--- config.mk ---
export PLATFORM = ihp-sg13g2
export DESIGN_NAME = serial_adder_ctrl_flat
export DESIGN_NICKNAME = d
export VERILOG_FILES = /design/src/rtl/serial_add_pkg.sv /design/src/rtl/serial_adder_ctrl_if.sv /design/src/rtl/fa_cell.sv /design/src/rtl/serial_adder_ctrl.sv /design/src/flat_wrapper.sv
export SDC_FILE = /design/constraint.sdc
export NUM_CORES = 1
export LEC_CHECK = 0
export ABC_AREA = 0
export BUFFER_PORTS_ARGS = -buffer_cell sg13g2_buf_2
export CORE_MARGIN = 35
export CORE_UTILIZATION = 55
export DETAILED_ROUTE_END_ITERATION = 7
export GPL_TIMING_DRIVEN = 1
export PLACE_DENSITY = 0.8
export SLEW_MARGIN = 20
export SYNTH_ARGS = -nofsm -noshare
export SYNTH_HDL_FRONTEND = slang
export SYNTH_SLANG_ARGS = --single-unit
--- constraint.sdc ---
create_clock -name clk -period 2.12 [get_ports clk]
set_input_delay 0.106 -clock clk [delete_from_list [all_inputs] [get_ports clk]]
set_output_delay 0.106 -clock clk [all_outputs]
set_load 0.05 [all_outputs]
--- src/rtl/serial_add_pkg.sv ---
`default_nettype none
// ============================================================================
// Module      : serial_add_pkg
// Description : Shared types and helpers for the bit-serial adder controller.
// Revision    : 1.0 - initial release
// ============================================================================
package serial_add_pkg;

  // Controller states
  typedef enum logic [1:0] {
    ST_IDLE = 2'd0,
    ST_RUN  = 2'd1,
    ST_DONE = 2'd2
  } state_t;

  // Bit-counter width: enough to index WIDTH bit positions, never below 1
  function automatic int cnt_width(input int width);
    return (width <= 2) ? 1 : $clog2(width);
  endfunction

endpackage
`default_nettype wire

--- src/rtl/serial_adder_ctrl_if.sv ---
`default_nettype none
// ============================================================================
// Module      : serial_adder_ctrl_if
// Description : Request/result bundle between a datapath and the serial adder.
// Revision    : 1.0 - initial release
// ============================================================================
interface serial_adder_ctrl_if #(
  parameter int WIDTH = 8
);
  logic             start_in;
  logic [WIDTH-1:0] a_in;
  logic [WIDTH-1:0] b_in;
  logic             carry_in;
  logic             busy_out;
  logic             done_out;
  logic [WIDTH-1:0] sum_out;
  logic             carry_out;

  // Requesting side
  modport master (
    output start_in, a_in, b_in, carry_in,
    input  busy_out, done_out, sum_out, carry_out
  );

  // Adder controller side
  modport slave (
    input  start_in, a_in, b_in, carry_in,
    output busy_out, done_out, sum_out, carry_out
  );
endinterface
`default_nettype wire

--- src/rtl/fa_cell.sv ---
`default_nettype none
// ============================================================================
// Module      : fa_cell
// Description : Combinational 1-bit full adder shared by the serial adder.
// Revision    : 1.0 - initial release
// ============================================================================
module fa_cell (
  input  wire logic a_in,
  input  wire logic b_in,
  input  wire logic carry_in,
  output logic      sum_out,
  output logic      carry_out
);
  assign sum_out   = a_in ^ b_in ^ carry_in;
  assign carry_out = (a_in & b_in) | (a_in & carry_in) | (b_in & carry_in);
endmodule
`default_nettype wire

--- src/rtl/serial_adder_ctrl.sv ---
`default_nettype none
// ============================================================================
// Module      : serial_adder_ctrl
// Description : Adds two WIDTH-bit operands one bit per clock through a single
//               full-adder cell; reports the result with a one-cycle done.
//               WIDTH must match the WIDTH of the connected interface.
// Revision    : 1.0 - initial release
// ============================================================================
module serial_adder_ctrl
  import serial_add_pkg::*;
#(
  parameter int WIDTH = 8
) (
  input  wire logic           clk,
  input  wire logic           rst,
  serial_adder_ctrl_if.slave  bus
);

  localparam int            CW         = cnt_width(WIDTH);
  localparam logic [CW-1:0] C_CNT_LAST = CW'(WIDTH - 1);

  state_t           r_state;
  logic [WIDTH-1:0] r_a;
  logic [WIDTH-1:0] r_b;
  logic [WIDTH-1:0] r_s;
  logic             r_carry;
  logic [CW-1:0]    r_cnt;
  logic [WIDTH-1:0] r_sum;
  logic             r_cout;
  logic             r_busy;
  logic             r_done;

  logic             w_s;
  logic             w_c;
  logic [WIDTH-1:0] w_s_next;

  fa_cell u_fa (
    .a_in      (r_a[0]),
    .b_in      (r_b[0]),
    .carry_in  (r_carry),
    .sum_out   (w_s),
    .carry_out (w_c)
  );

  // The new sum bit enters at the MSB so after WIDTH shifts bit 0 lands at LSB
  assign w_s_next = {w_s, r_s[WIDTH-1:1]};

  // Control FSM, operand/sum shifters, carry register and registered outputs
  always_ff @(posedge clk or posedge rst) begin
    if (rst) begin
      r_state <= ST_IDLE;
      r_a     <= '0;
      r_b     <= '0;
      r_s     <= '0;
      r_carry <= 1'b0;
      r_cnt   <= '0;
      r_sum   <= '0;
      r_cout  <= 1'b0;
      r_busy  <= 1'b0;
      r_done  <= 1'b0;
    end else begin
      case (r_state)
        ST_IDLE: begin
          r_done <= 1'b0;
          if (bus.start_in) begin
            r_a     <= bus.a_in;
            r_b     <= bus.b_in;
            r_carry <= bus.carry_in;
            r_cnt   <= '0;
            r_busy  <= 1'b1;
            r_state <= ST_RUN;
          end
        end
        ST_RUN: begin
          r_s     <= w_s_next;
          r_a     <= {1'b0, r_a[WIDTH-1:1]};
          r_b     <= {1'b0, r_b[WIDTH-1:1]};
          r_carry <= w_c;
          if (r_cnt == C_CNT_LAST) begin
            // Counter is held on the last bit so it never wraps
            r_sum   <= w_s_next;
            r_cout  <= w_c;
            r_busy  <= 1'b0;
            r_done  <= 1'b1;
            r_state <= ST_DONE;
          end else begin
            r_cnt <= r_cnt + CW'(1);
          end
        end
        ST_DONE: begin
          r_done  <= 1'b0;
          r_state <= ST_IDLE;
        end
        default: begin
          r_busy  <= 1'b0;
          r_done  <= 1'b0;
          r_state <= ST_IDLE;
        end
      endcase
    end
  end

  assign bus.busy_out  = r_busy;
  assign bus.done_out  = r_done;
  assign bus.sum_out   = r_sum;
  assign bus.carry_out = r_cout;

endmodule
`default_nettype wire

--- src/flat_wrapper.sv ---
// flat-port wrapper written by rule: the top's interface ports become plain ports
module serial_adder_ctrl_flat import serial_add_pkg::*;
#(
  parameter int WIDTH = 8
)
  (clk, rst, bus_start_in, bus_a_in, bus_b_in, bus_carry_in, bus_busy_out, bus_done_out, bus_sum_out, bus_carry_out);
  serial_adder_ctrl_if #(.WIDTH(WIDTH)) bus_i ();
  input  wire logic clk;
  input  wire logic rst;
  input wire logic [$bits(bus_i.start_in)-1:0] bus_start_in;
  input wire logic [$bits(bus_i.a_in)-1:0] bus_a_in;
  input wire logic [$bits(bus_i.b_in)-1:0] bus_b_in;
  input wire logic [$bits(bus_i.carry_in)-1:0] bus_carry_in;
  output wire logic [$bits(bus_i.busy_out)-1:0] bus_busy_out;
  output wire logic [$bits(bus_i.done_out)-1:0] bus_done_out;
  output wire logic [$bits(bus_i.sum_out)-1:0] bus_sum_out;
  output wire logic [$bits(bus_i.carry_out)-1:0] bus_carry_out;
  assign bus_i.start_in = bus_start_in;
  assign bus_i.a_in = bus_a_in;
  assign bus_i.b_in = bus_b_in;
  assign bus_i.carry_in = bus_carry_in;
  assign bus_busy_out = bus_i.busy_out;
  assign bus_done_out = bus_i.done_out;
  assign bus_sum_out = bus_i.sum_out;
  assign bus_carry_out = bus_i.carry_out;
  serial_adder_ctrl #(.WIDTH(WIDTH)) u_core (.clk(clk), .rst(rst), .bus(bus_i));
endmodule
==> reports/results.tsv, run 1 <==
stage	metric	value	unit
cells_and_area	fin cells	209	
sta	Tcrit/Tclk final	53.39	%
grt	initial antenna violation count	0	
detailed_routing	Via density	6.220	
detailed_routing	First-pass DRT Iterations	4	
yosys	post-synthesis sequential area ratio	59.48	%
placement	IO Port Bufs	30	
detailed_routing	Antenna Nets Post-Route	0	
floorplanning	total die area	0.02173	mm²
detailed_routing	WL per Instance	28.22	µm
cells_and_area	Final Net Count	231	
sta	Fin. Hold Viols	0	
sta	Least-Margin Pin Slew	0.3266	ns
detailed_routing	Routed WL	5899	µm
cells_and_area	Layout area overhead	11.73	%
sta	Relative slew margins	86.97	%
worst_setup_path	Crit-path slowest cell	dfrbpq_1	
clock_tree	# Post-CTS Setup Buffers	0	
grt	global-route wire length before repair	8985	µm
yosys	Synth Instances	164	
floorplanning	die height	147.4	µm
detailed_routing	Metal4 WL	63	µm
sta	RSZ-0062 raised after global routing	no	
floorplanning	Tap Count	0	
yosys	Yosys top cell area share	59.48	%
run_status	outcome	complete, no violations	
clock_tree	clk root buf	buf_4	
worst_setup_path	Required @ worst endpoint	2.23	ns
worst_setup_path	critical path class	reg2reg	
sta	worst setup margin	0.9881	ns
yosys	syn avg cell area	20.09	µm²
cells_and_area	ANT cells	0	
grt	GRT Overall Usage	3.756	%
worst_setup_path	Startpoint Class	flop	
clock_tree	Hold-fix buffers, CTS	0	
yosys	Cell Area, Synth	0.003295	mm²
yosys	Synthesis Warnings	1	
placement	HPWL reported at the end of detailed placement	4673	µm
worst_setup_path	Max Fanout on Critical Path	8	
run	Max-Cap Viols	0	
placement	placer congestion estimate	0.5024	
sta	Clock Skews	0.002556	ns
detailed_routing	WL Metal2	3089	µm
clock_tree	clock buffer count from CTS	9	
clock_tree	CTS H-Tree Depth	3	
detailed_routing	DRC	0	
worst_setup_path	CP arrival	1.24	ns
worst_setup_path	CP Buf/Inv Count	2	
floorplanning	CORE AREA	0.005550	mm²
cells_and_area	share of cells above drive strength 1	20.10	%
floorplanning	I/O pin count	31	
yosys	Distinct cells, synth	24	
pwr	maximum vdd ir drop	0.003746	V
floorplanning	num rows	19	
floorplanning	Initial Util	59.37	%
pwr	Power Total	2.761	mW
worst_setup_path	CP Cell Sequence	nand3_1, or2_1, buf_1, inv_4, mux2_1	
sta	final setup vio count	0	
sta	setup TNS	0	ns
floorplanning	Die Span X	147.4	µm
placement	Placed Instances	200	
clock_tree	later-pin clock latency in the skew report	0.23	ns
detailed_routing	via count	1300	
worst_setup_path	CP endpoint kind	flop	
clock_tree	cts repair resizes	0	
detailed_routing	drt first-iter violations	131	
hold_path	HP Class	in2reg	
cells_and_area	commonest non-fill, non-tap cells in the layout	dfrbpq_1 (40), o21ai_1 (33), buf_2 (30)	
worst_setup_path	CP max stage delay	0.22	ns
clock_tree	CTS clk-pin slew, worst paths	0.04	ns
yosys	leading area contributor after synthesis	dfrbpq_1	
placement	pre-CTS setup slack	0.9891	ns
grt	total global routing overflow	0	
grt	vias in the first global route	1366	
pwr	Leak	138.0	nW
clock_tree	Clock Path Buffers	2	
clock_tree	CTS Sinks	40	
pwr	power per cell area	750.0	mW/mm²
sta	Final min period	1.132	ns
worst_setup_path	family with the most delay on the worst path	simple AND/OR/NAND/NOR gates	
detailed_routing	routed wl Metal3	2746	µm
sta	fin. max-slew vios	0	
sta	Max Clk Rate	0.8835	GHz
yosys	FF+latch count, synth	40	
yosys	syn_nets	184	
yosys	top cells by area, synth	dfrbpq_1 (59%), o21ai_1 (9.1%), mux2_1 (8.3%), a22oi_1 (4.9%), nor2b_1 (3.6%)	
cells_and_area	commonest non-fill, non-tap cell in the layout	dfrbpq_1	
sta	max-fanout violation count	0	
grt	largest net degree at the start of global routing	9	
clock_tree	CTS tree	done	
==> registers in the layout, indices dropped and copies added, names as in the netlist <==
name	cells
u_core.bus.sum_out	8
u_core.r_a	8
u_core.r_b	8
u_core.r_s	7
u_core.r_cnt	3
u_core.r_state	2
u_core.bus.busy_out	1
u_core.bus.carry_out	1
u_core.bus.done_out	1
u_core.r_carry	1
==> where the power goes <==
group	switching (mW)	total, mW	internal (mW)
sequential	0.141	1.63	1.49
clock	0.155	0.310	0.155
combinational	0.470	0.822	0.352
total	0.766	2.76	1.99
==> layer usage <==
layer   GRT usage (%)  vias up  share of wire [%]
Metal1              -      704                  -
Metal2          8.993      583                 52
Metal3          6.299       13                 47
Metal4              0        0                1.1
Metal5              0        -                  0
==> per-stage QoR <==
step	utilization (%)	hold WS, ns	instance area [µm²]
2_1_floorplan	-	0.2377	3295
3_3_place_gp	63.98	0.2811	3551
3_5_place_dp	63.98	0.2877	3551
4_1_cts	66.33	0.08588	3681
5_1_grt	66.33	0.09831	3681
6_report	66.33	0.09217	3681
==> worst register-to-register path, stage by stage, from the launching register on <==
cell and delay, ns:
dfrbpq_1 0.22, nand3_1 0.22, or2_1 0.17, buf_1 0.21, inv_4 0.05, mux2_1 0.15
==> cell usage after synthesis (all sizes together) <==
master	count
nor3	1
nor2	1
a21o	4
nand3	1
nor2b	13
a221oi	1
a22oi	15
buf	12
inv	9
or2	2
and2	1
o21ai	33
nand2b	3
xnor2	2
a21oi	8
nand2	2
dfrbpq	40
nor4	1
mux2	15
==> path summary, 6_finish.rpt <==
check                                    startpoint                     to  slack [ns]  cells after the start
worst max register to register      u_core.r_cnt[0]  u_core.bus.sum_out[7]        0.99                      5
min in group asynchronous                       rst          u_core.r_a[0]        0.17                      2
worst max-delay path                u_core.r_cnt[0]  u_core.bus.sum_out[7]        0.99                      5
worst min-delay path                    bus_a_in[2]          u_core.r_a[2]        0.09                      3
max in group asynchronous                       rst          u_core.r_b[5]        1.44                      4
worst min register to register  u_core.bus.done_out    u_core.bus.done_out        0.30                      2
==> layout make-up <==
| class | count | area [µm²] |
|---|---|---|
| multi-input combinational | 103 | 1134 |
| sequential | 40 | 1960 |
| fill | 273 | 1869 |
| clock buffer | 9 | 130.6 |
| timing repair buffer | 48 | 402.8 |
| inverter | 9 | 54.43 |
==> cells by family (layout without fill, tap and decap cells) <==
kind of cell / after synthesis / in the layout / synth area share [%]
muxes: 15 / 15 / 8.261
xor gates and xnor gates: 2 / 2 / 0.8812
AOI/OAI and AO/OA: 61 / 61 / 18.21
and+or+nand+nor: 25 / 25 / 7.050
DFF: 40 / 40 / 59.48
buffers and inverters: 21 / 66 / 6.113
(Power assumes the default switching activity.)
==> run 2: changes to the inputs <==
- clock period: 2.12 -> 1.2 ns (I/O delays scaled with it)
==> run 2 against run 1 <==
Sequential cell count is the same. Via count grew 4.5%. Setup slack lost 0.80 ns. Clock skew grew 0.00095 ns. Critical path depth is the same. Cell count grew 1.9%. Total power grew 78%. Clock power grew 77%. Cell area grew 0.84%. Clock-buffer cell count is the same. Sequential share of layout area shrank 0.44 points. First-iteration DRC count shrank 63%. Highest routed layer unchanged.
==> reports/results.tsv, run 2 (synthesis gave the netlist of run 1 again) <==
stage	metric	value	unit	change
floorplanning	Tap Count	0		unchanged
worst_setup_path	CP endpoint kind	flop		unchanged
floorplanning	Initial Util	59.37	%	unchanged
sta	setup TNS	0	ns	unchanged
clock_tree	CTS H-Tree Depth	3		unchanged
detailed_routing	via count	1359		was 1300
clock_tree	Hold-fix buffers, CTS	0		unchanged
sta	Hold WS	0.05259	ns	was 0.09217 ns
clock_tree	clock buffer count from CTS	9		unchanged
floorplanning	total die area	0.02173	mm²	unchanged
floorplanning	die height	147.4	µm	unchanged
run_status	outcome	complete, no violations		unchanged
grt	vias in the first global route	1401		was 1366
clock_tree	CTS clk-pin slew, worst paths	0.04	ns	about the same
sta	fin. max-slew vios	0		unchanged
grt	global-route wire length before repair	9064	µm	was 8985 µm
detailed_routing	Via density	6.380		was 6.220
cells_and_area	commonest non-fill, non-tap cells in the layout	dfrbpq_1 (40), o21ai_1 (33), buf_2 (31)		was dfrbpq_1 (40), o21ai_1 (33), buf_2 (30)
pwr	maximum vdd ir drop	0.01296	V	was 0.003746 V
detailed_routing	routed wl Metal3	2851	µm	was 2746 µm
worst_setup_path	critical path class	reg2reg		unchanged
grt	total global routing overflow	0		unchanged
detailed_routing	drt first-iter violations	49		was 131
sta	final setup vio count	0		unchanged
sta	RSZ-0062 raised after global routing	no		unchanged
worst_setup_path	CP arrival	1.11	ns	was 1.24 ns
cells_and_area	ANT cells	0		unchanged
clock_tree	later-pin clock latency in the skew report	0.22	ns	was 0.23 ns
sta	Fin. Hold Viols	0		unchanged
floorplanning	Die Span X	147.4	µm	unchanged
cells_and_area	commonest non-fill, non-tap cell in the layout	dfrbpq_1		unchanged
hold_path	HP Class	in2reg		unchanged
clock_tree	CTS tree	done		unchanged
sta	Final min period	1.007	ns	was 1.132 ns
placement	HPWL reported at the end of detailed placement	4736	µm	was 4673 µm
detailed_routing	DRC	0		unchanged
clock_tree	clk root buf	buf_4		unchanged
detailed_routing	Antenna Nets Post-Route	0		unchanged
cells_and_area	Final Net Count	235		was 231
sta	Max Clk Rate	0.9926	GHz	was 0.8835 GHz
clock_tree	cts repair resizes	0		unchanged
floorplanning	CORE AREA	0.005550	mm²	unchanged
worst_setup_path	Max Fanout on Critical Path	8		unchanged
detailed_routing	Routed WL	6044	µm	was 5899 µm
detailed_routing	highest routed layer	Metal4		unchanged
floorplanning	I/O pin count	31		unchanged
sta	max-fanout violation count	0		unchanged
pwr	Leak	138.5	nW	was 138.0 nW
detailed_routing	WL per Instance	28.38	µm	was 28.22 µm
cells_and_area	Layout area overhead	12.67	%	was 11.73%
detailed_routing	Metal4 WL	145	µm	was 63 µm
placement	Placed Instances	204		was 200
worst_setup_path	Startpoint Class	flop		unchanged
worst_setup_path	Required @ worst endpoint	1.30	ns	was 2.23 ns
cells_and_area	# fillers	260		was 273
cells_and_area	fin cells	213		was 209
detailed_routing	WL Metal2	3047	µm	was 3089 µm
placement	placer congestion estimate	0.5009		was 0.5024
sta	Relative slew margins	85.75	%	was 86.97%
placement	IO Port Bufs	30		unchanged
clock_tree	CTS Sinks	40		unchanged
run	Max-Cap Viols	0		unchanged
clock_tree	Clock Path Buffers	2		unchanged
grt	largest net degree at the start of global routing	9		unchanged
sta	Clock Skews	0.003505	ns	was 0.002556 ns
sta	Least-Margin Pin Slew	0.3574	ns	was 0.3266 ns
sta	Tcrit/Tclk final	83.95	%	was 53.39%
grt	initial antenna violation count	0		unchanged
clock_tree	# Post-CTS Setup Buffers	0		unchanged
grt	GRT Overall Usage	3.756	%	unchanged
cells_and_area	share of cells above drive strength 1	20.19	%	was 20.10%
detailed_routing	First-pass DRT Iterations	4		unchanged
pwr	power per cell area	1322	mW/mm²	was 750.0 mW/mm²
floorplanning	num rows	19		unchanged
run 2: layout make-up:
cell class | count | area (µm²) | share of cell area, %
Clock buffer | 9 | 130.6 | 3.519
Inverter | 9 | 54.43 | 1.466
Multi-Input combinational cell | 103 | 1134 | 30.55
Sequential cell | 40 | 1960 | 52.79
Timing Repair Buffer | 52 | 433.6 | 11.68
run 2: final timing paths:
kind	slack [ns]	startpoint	cells past startpoint	endpoint
hold reg to reg	0.30	u_core.bus.done_out	2	u_core.bus.done_out
hold / removal	0.05	bus_a_in[5]	3	u_core.r_a[5]
setup / recovery	0.19	u_core.r_state[0]	5	u_core.r_a[4]
setup reg to reg	0.19	u_core.r_state[0]	5	u_core.r_a[4]
max in group asynchronous	0.64	rst	4	u_core.r_a[2]
min in group asynchronous	0.12	rst	2	u_core.r_s[7]
run 2: power breakdown:
group          switching, mW  total (mW)  internal [mW]
clock                  0.275       0.550          0.274
sequential             0.254        2.88           2.63
combinational          0.844        1.48          0.632
total                   1.37        4.91           3.53
run 2: metrics by stage:
step                cell area [µm²]  util, %  worst slack, ns  total power [mW]
floorplan                      3295        -           0.2357             4.040
global placement               3582    64.53           0.2699             4.314
detailed placement             3582    64.53           0.2432             4.397
CTS                            3712    66.88           0.2084             4.939
global route                   3712    66.88           0.1301             5.141
finish                         3712    66.88           0.1925             4.908
run 2: per-layer routing:
| metal | global-route usage (%) | vias up |
|---|---|---|
| Metal4 | 0 | 0 |
| Metal5 | 0 | - |
| Metal2 | 8.952 | 611 |
| Metal1 | - | 719 |
| Metal3 | 6.332 | 29 |
run 2: critical path, stage by stage, from the launching register on:
cell,delay (ns)
dfrbpq_1,0.27
buf_1,0.19
buf_1,0.20
nor2b_1,0.08
a22oi_1,0.08
o21ai_1,0.08
==> run 3: changes to the inputs <==
- ABC_AREA: 0 -> 1
- clock period: 1.2 -> 1 ns (I/O delays scaled with it)
==> run 3 against run 2 <==
Synthesized cell count rose by 19%. Clock skew is essentially flat. Combinational power increased by 22%. First-iteration DRC count increased by 37%. Cell area is 1.5% higher. Critical path type unchanged. Largest power group unchanged. Highest routed layer unchanged.
==> reports/results.tsv, run 3 <==
stage	metric	value	unit	change
grt	global-route wire length before repair	8647	µm	was 9064 µm
grt	Top Usage Layer GRT	Metal2		unchanged
worst_setup_path	Startpoint Class	flop		unchanged
pwr	power per cell area	1572	mW/mm²	was 1322 mW/mm²
yosys	syn_nets	215		was 184
clock_tree	clock buffer count from CTS	9		unchanged
floorplanning	Die Span X	146.6	µm	was 147.4 µm
cells_and_area	commonest non-fill, non-tap cell in the layout	dfrbpq_1		unchanged
placement	IO Port Bufs	30		unchanged
floorplanning	total die area	0.02149	mm²	was 0.02173 mm²
clock_tree	later-pin clock latency in the skew report	0.22	ns	about the same
yosys	FF+latch count, synth	40		unchanged
cells_and_area	Layout area overhead	16.75	%	was 12.67%
floorplanning	CORE AREA	0.005481	mm²	was 0.005550 mm²
grt	GRT Overall Usage	3.608	%	was 3.756%
cells_and_area	Final Net Count	271		was 235
worst_setup_path	critical path class	reg2reg		unchanged
clock_tree	CTS clk-pin slew, worst paths	0.04	ns	about the same
detailed_routing	First-pass DRT Iterations	4		unchanged
sta	Hold WS	0.01045	ns	was 0.05259 ns
sta	RSZ-0062 raised after global routing	no		unchanged
worst_setup_path	CP arrival	1.01	ns	was 1.11 ns
worst_setup_path	Required @ worst endpoint	1.10	ns	was 1.30 ns
detailed_routing	routed wl Metal3	2341	µm	was 2851 µm
grt	Metal4 usage in global routing	0	%	unchanged
detailed_routing	Via density	5.502		was 6.380
detailed_routing	Metal4 WL	102	µm	was 145 µm
yosys	top-count cell post-synth	dfrbpq_1		unchanged
cells_and_area	ANT cells	0		unchanged
yosys	Cell Area, Synth	0.003228	mm²	was 0.003295 mm²
sta	Relative slew margins	91.93	%	was 85.75%
yosys	synth cell count leaders	dfrbpq_1 (40), nor2_1 (34), nand2_1 (30)		was dfrbpq_1 (40), o21ai_1 (33), a22oi_1 (15), mux2_1 (15), nor2b_1 (13)
clock_tree	cts repair resizes	0		unchanged
pwr	Leak	127.3	nW	was 138.5 nW
sta	fin. max-slew vios	0		unchanged
floorplanning	Initial Util	58.89	%	was 59.37%
grt	vias in the first global route	1386		was 1401
run_status	outcome	complete, no violations		unchanged
worst_setup_path	Max Fanout on Critical Path	8		unchanged
pwr	Power Total	5.924	mW	was 4.908 mW
floorplanning	Tap Count	0		unchanged
clock_tree	Hold-fix buffers, CTS	0		unchanged
grt	GR Layer Usage Metal3	5.607	%	was 6.332%
detailed_routing	WL per Instance	22.27	µm	was 28.38 µm
clock_tree	CTS Sinks	40		unchanged
clock_tree	clk root buf	buf_4		unchanged
detailed_routing	via count	1370		was 1359
sta	final setup vio count	0		unchanged
detailed_routing	Routed WL	5545	µm	was 6044 µm
yosys	Yosys top cell area share	60.71	%	was 59.48%
worst_setup_path	CP endpoint kind	flop		unchanged
clock_tree	CTS tree	done		unchanged
yosys	syn avg cell area	16.55	µm²	was 20.09 µm²
grt	Metal2 usage	9.191	%	was 8.952%
yosys	Distinct cells, synth	18		was 24
detailed_routing	DRC	0		unchanged
yosys	post-synthesis sequential area ratio	60.71	%	was 59.48%
grt	initial antenna violation count	0		unchanged
detailed_routing	Antenna Nets Post-Route	0		unchanged
yosys	Main synth FF type	dfrbpq_1		unchanged
hold_path	HP Class	in2reg		unchanged
detailed_routing	drt first-iter violations	67		was 49
detailed_routing	WL Metal2	3101	µm	was 3047 µm
sta	Max Clk Rate	1.099	GHz	was 0.9926 GHz
floorplanning	die height	146.6	µm	was 147.4 µm
sta	Fin. Hold Viols	0		unchanged
sta	Clock Skews	0.003594	ns	was 0.003505 ns
clock_tree	# Post-CTS Setup Buffers	0		unchanged
clock_tree	CTS H-Tree Depth	3		unchanged
pwr	maximum vdd ir drop	0.007022	V	was 0.01296 V
sta	Least-Margin Pin Slew	0.2023	ns	was 0.3574 ns
sta	Final min period	0.9103	ns	was 1.007 ns
yosys	Synthesis Warnings	1		unchanged
clock_tree	Clock Path Buffers	2		unchanged
sta	setup TNS	0	ns	unchanged
run	Max-Cap Viols	0		unchanged
placement	placer congestion estimate	0.4947		was 0.5009
sta	Tcrit/Tclk final	91.03	%	was 83.95%
floorplanning	I/O pin count	31		unchanged
sta	max-fanout violation count	0		unchanged
cells_and_area	commonest non-fill, non-tap cells in the layout	dfrbpq_1 (40), nor2_1 (34), buf_2 (32)		was dfrbpq_1 (40), o21ai_1 (33), buf_2 (31)
yosys	top cells by area, synth	dfrbpq_1 (61%), nor3_1 (7.9%), nor2_1 (7.6%), nand2_1 (6.7%), inv_1 (3.7%)		was dfrbpq_1 (59%), o21ai_1 (9.1%), mux2_1 (8.3%), a22oi_1 (4.9%), nor2b_1 (3.6%)
placement	HPWL reported at the end of detailed placement	4533	µm	was 4736 µm
yosys	leading area contributor after synthesis	dfrbpq_1		unchanged
yosys	Synth Instances	195		was 164
grt	largest net degree at the start of global routing	9		unchanged
floorplanning	num rows	19		unchanged
cells_and_area	share of cells above drive strength 1	20.48	%	was 20.19%
grt	total global routing overflow	0		unchanged
[run 3: path summary, 6_finish.rpt]
check / endpoint / start / cells after the start / slack (ns)
worst max-delay path: u_core.bus.sum_out[2] / u_core.r_cnt[0] / 5 / 0.09
min in group asynchronous: u_core.bus.done_out / rst / 2 / 0.18
max in group asynchronous: u_core.r_b[4] / rst / 3 / 0.55
worst min register to register: u_core.bus.busy_out / u_core.bus.busy_out / 2 / 0.30
worst max register to register: u_core.bus.sum_out[2] / u_core.r_cnt[0] / 5 / 0.09
worst min-delay path: u_core.r_b[7] / bus_b_in[7] / 3 / 0.01
[run 3: per-layer routing]
| metal | up-vias | share of wire [%] |
|---|---|---|
| Metal4 | 0 | 1.8 |
| Metal5 | - | 0 |
| Metal3 | 15 | 42 |
| Metal1 | 763 | - |
| Metal2 | 592 | 56 |
[run 3: power breakdown]
part / switching, mW / internal, mW
sequential: 0.264 / 3.20
combinational: 1.13 / 0.666
clock: 0.333 / 0.329
[run 3: cell type report]
cell class | instances | area, µm²
Inverter | 23 | 127.0
Multi-Input combinational cell | 125 | 1060
Timing Repair Buffer | 52 | 491.7
Sequential cell | 40 | 1960
Fill cell | 273 | 1713
Clock buffer | 9 | 130.6
[run 3: worst max-delay path, stage by stage, from the launching register on]
cell and delay, ns:
dfrbpq_1 0.23, nand3_1 0.14, nor2_2 0.15, buf_2 0.16
nor2_1 0.05, a21oi_1 0.06
[run 3: logic make-up (layout without fill, tap and decap cells)]
group / count (synthesis) / after routing / synth area share, %
xor gates and xnor gates: 1 / 1 / 0.4497
buffers and inverters: 30 / 84 / 6.464
muxes: 3 / 3 / 1.686
AOI/OAI and AO/OA: 18 / 18 / 5.059
and+or+nand+nor: 103 / 103 / 25.63
DFF: 40 / 40 / 60.71
[run 3: per-stage QoR]
stage / setup slack [ns] / util (%) / instance area (µm²) / instances
after floorplan: 0.04565 / - / 3228 / 195
after global placement: 0.1253 / 66.37 / 3638 / 240
after detailed placement: 0.09470 / 66.37 / 3638 / 240
after CTS: 0.08105 / 68.75 / 3769 / 249
after global routing: 0.0007500 / 68.75 / 3769 / 249
final: 0.08969 / 68.75 / 3769 / 249
